`src/rtl/quad_decoder.sv`:
```
// Quadrature decoder. Synchronizes the A/B inputs, absorbs the power-up phase, and then
// turns each Gray-code transition into a step on a wrapping position counter.
module quad_decoder #(
  parameter int unsigned N = 8
) (
  input  logic         clk,
  input  logic         reset,
  input  logic         a,
  input  logic         b,
  input  logic         en,
  input  logic         clr,
  input  logic         load,
  input  logic [N-1:0] d,
  output logic [N-1:0] pos,
  output logic         step,
  output logic         dir,
  output logic         err,
  output logic         max_tick,
  output logic         min_tick
);

  typedef enum logic {INIT, RUN} state_t;

  localparam logic [N-1:0] ONE = {{(N-1){1'b0}}, 1'b1};

  state_t       state_q, state_d;
  logic [1:0]   s1_q, s2_q, prev_q;
  logic [1:0]   fill_q, fill_d;
  logic [N-1:0] pos_q, pos_d;
  logic         step_q, step_d;
  logic         dir_q, dir_d;
  logic         err_q, err_d;
  logic         up, down, illegal;

  always_ff @(posedge clk or posedge reset) begin
    if (reset) begin
      state_q <= INIT;
      s1_q    <= '0;
      s2_q    <= '0;
      prev_q  <= '0;
      fill_q  <= '0;
      pos_q   <= '0;
      step_q  <= 1'b0;
      dir_q   <= 1'b0;
      err_q   <= 1'b0;
    end else begin
      state_q <= state_d;
      s1_q    <= {a, b};
      s2_q    <= s1_q;
      prev_q  <= s2_q;
      fill_q  <= fill_d;
      pos_q   <= pos_d;
      step_q  <= step_d;
      dir_q   <= dir_d;
      err_q   <= err_d;
    end
  end

  // Transitions are decoded as {prev,s2}, each pair written as {a,b}.
  always_comb begin
    up      = 1'b0;
    down    = 1'b0;
    illegal = 1'b0;
    if (state_q == RUN) begin
      case ({prev_q, s2_q})
        4'b00_01, 4'b01_11, 4'b11_10, 4'b10_00: up      = 1'b1;
        4'b00_10, 4'b10_11, 4'b11_01, 4'b01_00: down    = 1'b1;
        4'b00_11, 4'b11_00, 4'b01_10, 4'b10_01: illegal = 1'b1;
        default: ;
      endcase
    end
  end

  always_comb begin
    state_d = state_q;
    fill_d  = fill_q;
    pos_d   = pos_q;
    step_d  = 1'b0;
    dir_d   = dir_q;
    err_d   = err_q | illegal;

    case (state_q)
      INIT: begin
        fill_d = fill_q + 2'd1;
        if (fill_q == 2'd2) state_d = RUN;
      end
      RUN:     state_d = RUN;
      default: state_d = INIT;
    endcase

    // A step that coincides with clr or load is dropped, not deferred.
    if (clr) begin
      pos_d = '0;
      err_d = 1'b0;
    end else if (load) begin
      pos_d = d;
    end else if (en && (up || down)) begin
      pos_d  = up ? pos_q + ONE : pos_q - ONE;
      step_d = 1'b1;
      dir_d  = up;
    end
  end

  assign pos      = pos_q;
  assign step     = step_q;
  assign dir      = dir_q;
  assign err      = err_q;
  assign max_tick = (pos_q == '1);
  assign min_tick = (pos_q == '0);

endmodule

```
`config.mk`:
```
export PLATFORM = asap7
export DESIGN_NAME = quad_decoder
export DESIGN_NICKNAME = d
export VERILOG_FILES = /design/src/rtl/quad_decoder.sv
export SDC_FILE = /design/constraint.sdc
export NUM_CORES = 1
export LEC_CHECK = 0
export BUFFER_PORTS_ARGS = -buffer_cell BUFx4_ASAP7_75t_R
export CELL_PAD_IN_SITES_DETAIL_PLACEMENT = 1
export CELL_PAD_IN_SITES_GLOBAL_PLACEMENT = 2
export CORE_MARGIN = 2
export CORE_UTILIZATION = 39
export CORNER = TC
export DETAILED_ROUTE_END_ITERATION = 10
export HOLD_SLACK_MARGIN = 12.0
export MAX_ROUTING_LAYER = M5
export PLACE_DENSITY_LB_ADDON = 0.1
export SETUP_SLACK_MARGIN = 5.0
export SYNTH_ARGS = -nofsm -noshare
export SYNTH_HDL_FRONTEND = slang
export SYNTH_SLANG_ARGS = --single-unit
```
`constraint.sdc`:
```
# times in ps, capacitances in fF
create_clock -name clk -period 880 [get_ports clk]
set_input_delay 132 -clock clk [delete_from_list [all_inputs] [get_ports clk]]
set_output_delay 132 -clock clk [all_outputs]
set_load 10 [all_outputs]
```
# == After elaboration in Yosys (flattened, before gate mapping) ==
# Index checks and enable logic that the tools add are counted.
# word_totals
word_cells,54
output_inout_bits,13
ff_bits,20
# classes
bitwise_logic,4
n_eq_ne,14
n_mux,16
n_addsub,3
n_reduce_logical,8
# op_table
operator,n
two-way mux 8 bit,4
"equality test 4 bit, second input constant",6
"equality test 4 x 3 -> 1 bit, second input constant",3
OR reduction 4 bit,3
two-way mux 1 bit,11
"adder 8 x 1 -> 8 bit, second input constant",1
"equality test 4 x 2 -> 1 bit, second input constant",2
"equality test 8 bit, second input constant",1
logical NOT 8 bit,1
"subtractor 8 x 1 -> 8 bit, second input constant",1
"equality test 4 x 1 -> 1 bit, second input constant",1
NOT 1 bit,3
AND reduction 3 bit,1
nonzero test 3 bit,1
"adder 2 x 1 -> 2 bit, second input constant",1
"equality test 2 bit, second input constant",1
one-hot mux 1 bit (2 select lines),1
logical AND 1 bit,1
logical OR 1 bit,1
OR 1 bit,1

# == Depth between registers and ports, before layout ==
# Gate-level depths: netlist (run 1).
# depth
depth_word,9
ltp_mapped,9
ltp_nobuf,8

# == Worst setup path before layout (run 1) ==
# No wires, ideal clock.
# synth_path
kind,flip-flop to output port
from,"reg pos_q[4], in the netlist pos[4]"
to,out max_tick
arrival_time_ps,218.3
stages_incl_launch_ff,4
t_required_ps,748.0
setup_slack_ps,529.7
n_path_buf,0
cell_sequence,DFFASRHQNx1 OR4x1 OR4x1 NOR2x1
# synth_between
elab_chain_cells,1
# synth_lines
item,line_no,source
start: declaration,29,"logic [N-1:0] pos_q, pos_d;"
start signal: assignment,52,pos_q <= pos_d;
equality test 8 bit,108,assign max_tick = (pos_q == '1);
end: declaration,18,"output logic max_tick,"
# Every way passes these cells.

# == Worst setup path after layout (run 1) ==
# layout_path
from,"reg pos_q[0], in the netlist pos[0]"
to,out max_tick
# The elaborated chain is that of the path after synthesis.

==> results.yml, run 1 <==
synthesis:
  synth_area_um2: 18.98
  syn_avg_cell_area_um2: 0.1417
  synth-seq-cells: 20
  yosysWarnings: 1
  ys_seq_area_share_pct: 39.94
  yosysUniqueCellTypes: 31
  postSynthCellCount: 134
finish:
  antenna_cells: 0
  nNetsFinal: 196
  final_common_cell: "BUFx4"
  drive_gt1_share_pct: 32.40
  syn_to_final_growth_pct: 26.35
  layout_common_cells: "BUFx4 (27), INVx1 (20), DFFASRHQNx1 (20), TIEHIx1 (20), XNOR2x2 (9)"
  finish.instance_area_um2: 23.98
routing:
  vias: 1359
  drt_iter0_markers: 21
  drtAntennaViolNets: 0
  m2_length_um: 159
  wl_m4_um: 41
  wl_m3_um: 222
  routed_wl_um: 446
  detail_route.wl_per_cell_um: 1.948
  vias_per_cell: 5.934
  drc: 0
  drt_first_pass_iters: 3
timing:
  worst_pin_slew_ps: 172.3
  fin_skew_ps: 4.272
  maxSlewHeadroom_pct: 46.15
  timing.final.ws_setup_ps: 457.6
  post-route-min-period_ps: 422.5
  hold_viol: 0
  finalSetupTns_ps: 0
  rsz0062_at_grt: "no"
  setup_viol: 0
  finalMaxSlewViolations: 0
  fmaxAchievable_mhz: 2367
  period_share_pct: 48.01
placement:
  place_hpwl_um: 363.8
  port_buffers: 27
  gp_congestion: 0.5733
  dpl_cell_area_um2: 23.59
  place_ws_ps: 502.4
floorplanning:
  num_rows: 25
  ioPinCount: 28
  die_w_um: 10.98
  core_area_um2: 46.66
  die_y_um: 10.98
  start_util_pct: 40.69
  dieArea_um2: 120.5
status:
  status: "finished, final reports clean"
clocking:
  cts_root_buffer: "BUFx2"
  cts_resized: 0
  path_clk_slew_ps: 34
  clock_path_buffers: 2
  postCtsSetupBuffers: 0
  clkLatencyLatePin_ps: 47
  cts.sinks: 20
  cts_tree: "done"
  htreeDepth: 1
  numCtsBuffers: 3
  hold_buffers: 0
pwr:
  leakage_nw: 16.03
  ir_worst_vdd_mv: 0.5453
  power_density_nw_per_um2: 3215
  total_power_uw: 77.11
worst_setup_path:
  cp.required_ps: 748
  r2r-start: "s2_q[0]"
  timing.critical_path.from: "pos[0]"
  setup.worst_path.class: "reg2out"
  end_kind: "output pin"
  crit_fanout: 6
  arrival_ps: 290
  worstReg2RegEnd: "pos[6]"
  crit_end: "max_tick"
  rrSetupSlack_ps: 500
  reg2reg_depth: 8
  startpoint_type: "register"
grt:
  grt_start_max_net_pins: 21
  grt_usage_pct: 6.047
  grt_pass1_wl_um: 714
  grt_pass1_vias: 1427
  grt_overflow: 0
min_path:
  min_path_type: "reg2reg"
job:
  cap_violations: 0
-- metal layers --
layer / GRT usage [%] / share of wire [%]
M7: - / 0
M6: - / 0
M5: 2.024 / 5.2
M4: 1.936 / 9.2
M3: 9.572 / 50
M2: 9.070 / 36
-- cell usage after synthesis (all sizes together) --
cell type / count / share of area, %
NOR2: 8 / 3.7
AO22: 2 / 1.4
OAI21: 2 / 1.2
AND3: 6 / 2.8
INV: 21 / 4.9
DFFASRHQN: 20 / 40
AO32: 6 / 3.7
XOR2: 5 / 4.2
XNOR2: 10 / 8.5
AO21: 7 / 3.2
AND2: 3 / 1.4
NAND2: 7 / 3.2
NAND3: 1 / 0.84
FA: 1 / 1.1
OR4: 4 / 2.2
AND5: 3 / 1.8
AO31: 1 / 1.2
BUF: 5 / 2.3
TIEHI: 1 / 0.23
OA211: 1 / 0.61
AND4: 3 / 1.6
OA21: 3 / 1.6
OR2: 3 / 1.4
OR3: 4 / 1.8
AO211: 1 / 1.2
AO221: 1 / 0.77
AOI21: 4 / 2.5
OR5: 1 / 0.61
-- worst min path at each step --
stage	start	end	slack [ps]	cells past startpoint
6_report	s1_q[1]	s2_q[1]	48	1
5_1_grt	s1_q[1]	s2_q[1]	51	1
4_1_cts	s1_q[0]	s2_q[0]	49	1
3_5_place_dp	s1_q[0]	s2_q[0]	50	1
3_3_place_gp	s1_q[1]	s2_q[1]	49	1
2_1_floorplan	s1_q[0]	s2_q[0]	47	1
-- per-stage QoR --
step	utilization (%)	instances	hold slack, ps
finish	51.41	229	48.16
global route	51.41	229	50.61
CTS	51.41	229	48.71
detailed placement	50.56	225	50.14
global placement	50.56	225	48.58
floorplan	-	153	46.63
-- worst max-delay path, stage by stage (launching register included) --
cell and delay, ps:
DFFASRHQNx1 87, OR4x1 56, OR4x1 50, NOR2x1 13, BUFx4 35
-- report_power, final --
group	switching, mW	leakage [nW]	internal (mW)
logic	0.0194	12.1	0.0159
clock network	0.00814	0.443	0.00732
registers	0.00333	3.45	0.0230
-- cell type report --
class | instances | area (um2)
sequential | 20 | 7.582
tie | 20 | 0.8748
clock buffer | 4 | 0.3937
fill | 330 | 22.67
timing repair buffer | 27 | 2.756
inverter | 21 | 0.9331
tap | 50 | 1.458
multi-input combinational | 87 | 9.987
-- logic make-up after synthesis --
kind of cell / share of synthesized area (%)
xor gates and xnor gates: 12.75
adders and majority gates: 1.075
other: 0.2304
buffers and inverters: 7.220
AOI/OAI and AO/OA: 17.43
and+or+nand+nor: 21.35
DFF: 39.94
-- registers in the layout (all words and copies together) (netlist names) --
name and count:
pos 8, fill_q 2, prev_q 2, s1_q 2, s2_q 2, dir 1, err 1, state_q 1
step 1
Power figures use the tool's default switching activity.
==> inputs of run 2 (changes only) <==
--- a/config.mk
+++ b/config.mk
@@ -9,7 +9,7 @@
 export CELL_PAD_IN_SITES_DETAIL_PLACEMENT = 1
 export CELL_PAD_IN_SITES_GLOBAL_PLACEMENT = 2
 export CORE_MARGIN = 2
-export CORE_UTILIZATION = 39
+export CORE_UTILIZATION = 36
 export CORNER = TC
 export DETAILED_ROUTE_END_ITERATION = 10
 export HOLD_SLACK_MARGIN = 12.0
==> constraint.sdc (replaced) <==
# times in ps, capacitances in fF
create_clock -name clk -period 390 [get_ports clk]
set_input_delay 58.5 -clock clk [delete_from_list [all_inputs] [get_ports clk]]
set_output_delay 58.5 -clock clk [all_outputs]
set_load 10 [all_outputs]
==> run 2 against run 1 <==
Compared with the run above:
- power is 130% higher
- sequential cell count stayed put
- highest routed layer unchanged
- combinational power is 130% higher
- final cell count is 2.2% higher
- routed wire length is 1.1% higher
- sequential share of layout area is 0.38 points lower
- largest power group unchanged
- largest cell class unchanged
- clock power is 130% higher
==> results.yml, run 2 (same netlist as run 1, synthesis figures left out) <==
worst_setup_path:
  rrSetupSlack_ps: 41
  reg2reg_depth: 8
  worstReg2RegEnd: "pos[6]"
  end_kind: "output pin"
  cp.required_ps: 332
  startpoint_type: "register"
  r2r-start: "s2_q[0]"
  arrival_ps: 295
  setup.worst_path.class: "reg2out"
  crit_fanout: 6
routing:
  drt_first_pass_iters: 4
  detail_route.wl_per_cell_um: 1.927
  vias: 1396
  routed_wl_um: 451
  drt_iter0_markers: 40
  drc: 0
  vias_per_cell: 5.966
  drtAntennaViolNets: 0
timing:
  post-route-min-period_ps: 353.0
  fin_skew_ps: 4.851
  maxSlewHeadroom_pct: 46.71
  hold_viol: 0
  worst_pin_slew_ps: 170.5
  setup_viol: 0
  fmaxAchievable_mhz: 2833
  fin_hold_ws_ps: 22.40
  finalMaxSlewViolations: 0
  finalSetupTns_ps: 0
  rsz0062_at_grt: "no"
  period_share_pct: 90.52
finish:
  antenna_cells: 0
  fillers: 354
  nNetsFinal: 199
  layout_common_cells: "BUFx4 (27), INVx1 (20), DFFASRHQNx1 (20), TIEHIx1 (20), XNOR2x2 (9)"
  drive_gt1_share_pct: 33.52
  largest_reg_flops: 8
  finish.instance_area_um2: 24.28
  syn_to_final_growth_pct: 27.88
  final_common_cell: "BUFx4"
clocking:
  cts_tree: "done"
  path_clk_slew_ps: 36
  numCtsBuffers: 3
  clock_path_buffers: 2
  clkLatencyLatePin_ps: 49
  cts.sinks: 20
  htreeDepth: 1
  cts_root_buffer: "BUFx2"
  postCtsSetupBuffers: 0
placement:
  port_buffers: 27
  place_hpwl_um: 362
  dpl_cell_area_um2: 23.74
  gp_congestion: 0.5934
floorplanning:
  die_w_um: 11.26
  die_y_um: 11.26
  num_rows: 26
  core_area_um2: 50.42
  ioPinCount: 28
  dieArea_um2: 126.8
  start_util_pct: 37.65
grt:
  grt_start_max_net_pins: 21
  grt_pass1_vias: 1407
  grt_usage_pct: 5.658
  grt_pass1_wl_um: 694
  grt_overflow: 0
job:
  cap_violations: 0
pwr:
  leakage_nw: 16.29
  power_density_nw_per_um2: 7256
  total_power_uw: 176.1
  ir_worst_vdd_mv: 1.151
min_path:
  min_path_cells: 2
  worstHoldEndpoint: "pos[1]"
  min_path_type: "in2reg"
  hp-start: "clr"
status:
  status: "finished, final reports clean"
## run 2: area by class of cell
class | instances | area (um2) | area share [%]
multi-input combinational | 87 | 9.987 | 41.14
sequential | 20 | 7.582 | 31.23
timing repair buffer | 30 | 2.989 | 12.31
tap | 52 | 1.516 | 6.246
inverter | 21 | 0.9331 | 3.844
tie | 20 | 0.8748 | 3.604
clock buffer | 4 | 0.3937 | 1.622
## run 2: metrics by stage
step	utilization (%)	std cells	setup WS [ps]
4_1_cts	48.15	234	36.89
6_report	48.15	234	36.97
3_3_place_gp	47.08	228	48.67
2_1_floorplan	-	153	40.80
3_5_place_dp	47.08	228	43.10
5_1_grt	48.15	234	30.93
## run 2: critical path, cell delays in order, from the launching register on
cell and delay, ps:
DFFASRHQNx1 89, OR4x1 58, OR4x1 50, NOR2x1 13, BUFx4 35
## run 2: timing repair
item                      4_1_cts  5_1_grt
gates resized for setup         0        0
hold buffers                    2        0
hold endpoints to repair        2        0
## run 2: power breakdown
group	internal, mW	leakage [nW]	switching (mW)
logic	0.0364	12.4	0.0440
registers	0.0519	3.45	0.00750
clock network	0.0165	0.443	0.0198
## run 2: worst max path at each step
stage | from | end
2_1_floorplan | s2_q[0] | pos[6]
3_3_place_gp | s2_q[0] | pos[6]
3_5_place_dp | s2_q[0] | pos[6]
4_1_cts | pos[0] | max_tick
5_1_grt | pos[0] | max_tick
6_report | pos[1] | max_tick
## run 2: routing by layer
layer | wire length [um] | global-route usage (%) | up-vias
M6 | 0 | - | 0
M1 | - | - | 530
M2 | 164 | 8.155 | 777
M3 | 223 | 9.160 | 63
M4 | 33 | 1.700 | 26
M5 | 28 | 2.111 | 0
M7 | 0 | - | -
==> inputs of run 3 (changes only) <==
--- a/config.mk
+++ b/config.mk
@@ -9,12 +9,12 @@
 export CELL_PAD_IN_SITES_DETAIL_PLACEMENT = 1
 export CELL_PAD_IN_SITES_GLOBAL_PLACEMENT = 2
 export CORE_MARGIN = 2
-export CORE_UTILIZATION = 36
+export CORE_UTILIZATION = 39
 export CORNER = TC
 export DETAILED_ROUTE_END_ITERATION = 10
 export HOLD_SLACK_MARGIN = 12.0
 export MAX_ROUTING_LAYER = M5
-export PLACE_DENSITY_LB_ADDON = 0.1
+export PLACE_DENSITY = 0.92
 export SETUP_SLACK_MARGIN = 5.0
 export SYNTH_ARGS = -nofsm -noshare
 export SYNTH_HDL_FRONTEND = slang
==> constraint.sdc (replaced) <==
# times in ps, capacitances in fF
create_clock -name clk -period 445 [get_ports clk]
set_input_delay 66.75 -clock clk [delete_from_list [all_inputs] [get_ports clk]]
set_output_delay 66.75 -clock clk [all_outputs]
set_load 10 [all_outputs]
==> run 3 against run 2 <==
Compared with the run above:
- worst hold slack worse by 1.1 ps
- cell area is 1.2% lower
- die area is 5.0% lower
- clock skew is 0.96 ps lower
- critical path depth is 4 higher
- largest power group unchanged
- final cell count is 2.1% lower
- critical path type is now reg2reg
- clock-buffer cell count stayed put
- combinational power is 13% lower
- power is 13% lower
- first-iteration DRC count is 10% higher
- routed wire length is 5.3% lower
- largest cell class unchanged
==> results.yml, run 3 (same netlist as run 1, synthesis figures left out) <==
finish:
  drive_gt1_share_pct: 32.40
  layout_common_cells: "BUFx4 (27), INVx1 (20), DFFASRHQNx1 (20), TIEHIx1 (20), XNOR2x2 (9)"
  syn_to_final_growth_pct: 26.35
  nNetsFinal: 196
  largest_reg_flops: 8
  final_common_cell: "BUFx4"
  register_area_um2: 7.582
  multi_input_area_um2: 9.987
  antenna_cells: 0
  fillers: 329
clocking:
  path_clk_slew_ps: 35
  clkLatencyLatePin_ps: 47
  cts_tree: "done"
  clock_path_buffers: 2
  postCtsSetupBuffers: 0
  htreeDepth: 1
  hold_buffers: 0
  numCtsBuffers: 3
  cts_root_buffer: "BUFx2"
  cts.sinks: 20
  cts_resized: 0
min_path:
  min_path_type: "in2reg"
  hp-start: "b"
pwr:
  p_comb_share_pct: 45.7
  p_int_uw: 91.36
  pwr-share-seq_pct: 34.0
  swShare_pct: 40.24
  leakage_nw: 16.03
  power_density_nw_per_um2: 6375
  p_sw_uw: 61.52
  ir_worst_vdd_mv: 1.210
  p_clk_share_pct: 20.3
job:
  cap_violations: 0
worst_setup_path:
  r2r-start: "s2_q[0]"
  cp.required_ps: 476
  crit_fanout: 8
  setup.worst_path.class: "reg2reg"
  arrival_ps: 420
  end_kind: "register"
  startpoint_type: "register"
  timing.critical_path.from: "s2_q[0]"
  rrSetupSlack_ps: 56
timing:
  finalSetupTns_ps: 0
  post-route-min-period_ps: 388.7
  timing.final.ws_setup_ps: 56.33
  worst_pin_slew_ps: 172.4
  rsz0062_at_grt: "no"
  maxSlewHeadroom_pct: 46.13
  fmaxAchievable_mhz: 2573
  period_share_pct: 87.34
  finalMaxSlewViolations: 0
  hold_viol: 0
  setup_viol: 0
  fin_skew_ps: 3.895
placement:
  port_buffers: 27
  place_hpwl_um: 348.3
  gp_congestion: 0.5690
  place_ws_ps: 64.98
floorplanning:
  num_rows: 25
  start_util_pct: 40.69
  core_area_um2: 46.66
  die_y_um: 10.98
  die_w_um: 10.98
  dieArea_um2: 120.5
  ioPinCount: 28
routing:
  drc: 0
  routed_wl_um: 427
  drt_iter0_markers: 44
  drtAntennaViolNets: 0
  vias_per_cell: 6.044
  vias: 1384
  drt_first_pass_iters: 2
  detail_route.wl_per_cell_um: 1.865
status:
  status: "finished, final reports clean"
grt:
  grt_overflow: 0
  grt_pass1_vias: 1387
  grt_usage_pct: 5.654
  grt_start_max_net_pins: 21
  grt_pass1_wl_um: 686
-- run 3: power groups by stage --
| stage | sequential, mW | combinational (mW) | clock [mW] |
|---|---|---|---|
| floorplan | 0.0508 | 0.0578 | 0 |
| detailed placement | 0.0533 | 0.0700 | 0 |
| CTS | 0.0519 | 0.0702 | 0.0319 |
| global route | 0.0524 | 0.0725 | 0.0332 |
| global placement | 0.0532 | 0.0694 | 0 |
| finish | 0.0520 | 0.0699 | 0.0310 |
-- run 3: path summary, 6_finish.rpt --
| check | cells past startpoint | end |
|---|---|---|
| max in group asynchronous | 2 | pos[2] |
| worst max-delay path | 8 | pos[6] |
| worst min register to register | 1 | s2_q[1] |
| min in group asynchronous | 2 | s1_q[1] |
| worst min-delay path | 1 | s1_q[0] |
| worst max register to register | 8 | pos[6] |
-- run 3: metrics by stage --
step                      instances  cell area (um2)  hold slack [ps]  utilization, %  total power [mW]
final                           229            23.98            21.27           51.41            0.1529
after floorplan                 153            19.81            46.63               -            0.1086
after CTS                       229            23.98            20.22           51.41            0.1540
after global routing            229            23.98            17.36           51.41            0.1581
after detailed placement        225            23.59            49.11           50.56            0.1234
after global placement          225            23.59            48.39           50.56            0.1226
-- run 3: worst max-delay path, cell delays in order (launching register included) --
cell,delay [ps]
DFFASRHQNx1,84
XNOR2x1,40
OR3x1,59
FAx1,55
AND3x1,36
AND3x1,25
AO32x1,28
XNOR2x2,25
AO21x1,19
-- run 3: routing by layer --
layer	up-vias	wire length, um	global-route usage, %
M1	525	-	-
M2	775	154	8.813
M3	66	221	9.095
M4	18	30	1.575
M5	0	20	1.551
M6	0	0	-
M7	-	0	-
-- run 3: layout make-up --
class                      count  share of cell area [%]
inverter                      21                   3.891
multi-input combinational     87                   41.64
tap                           50                   6.079
sequential                    20                   31.61
timing repair buffer          27                   11.49
clock buffer                   4                   1.641
tie                           20                   3.647
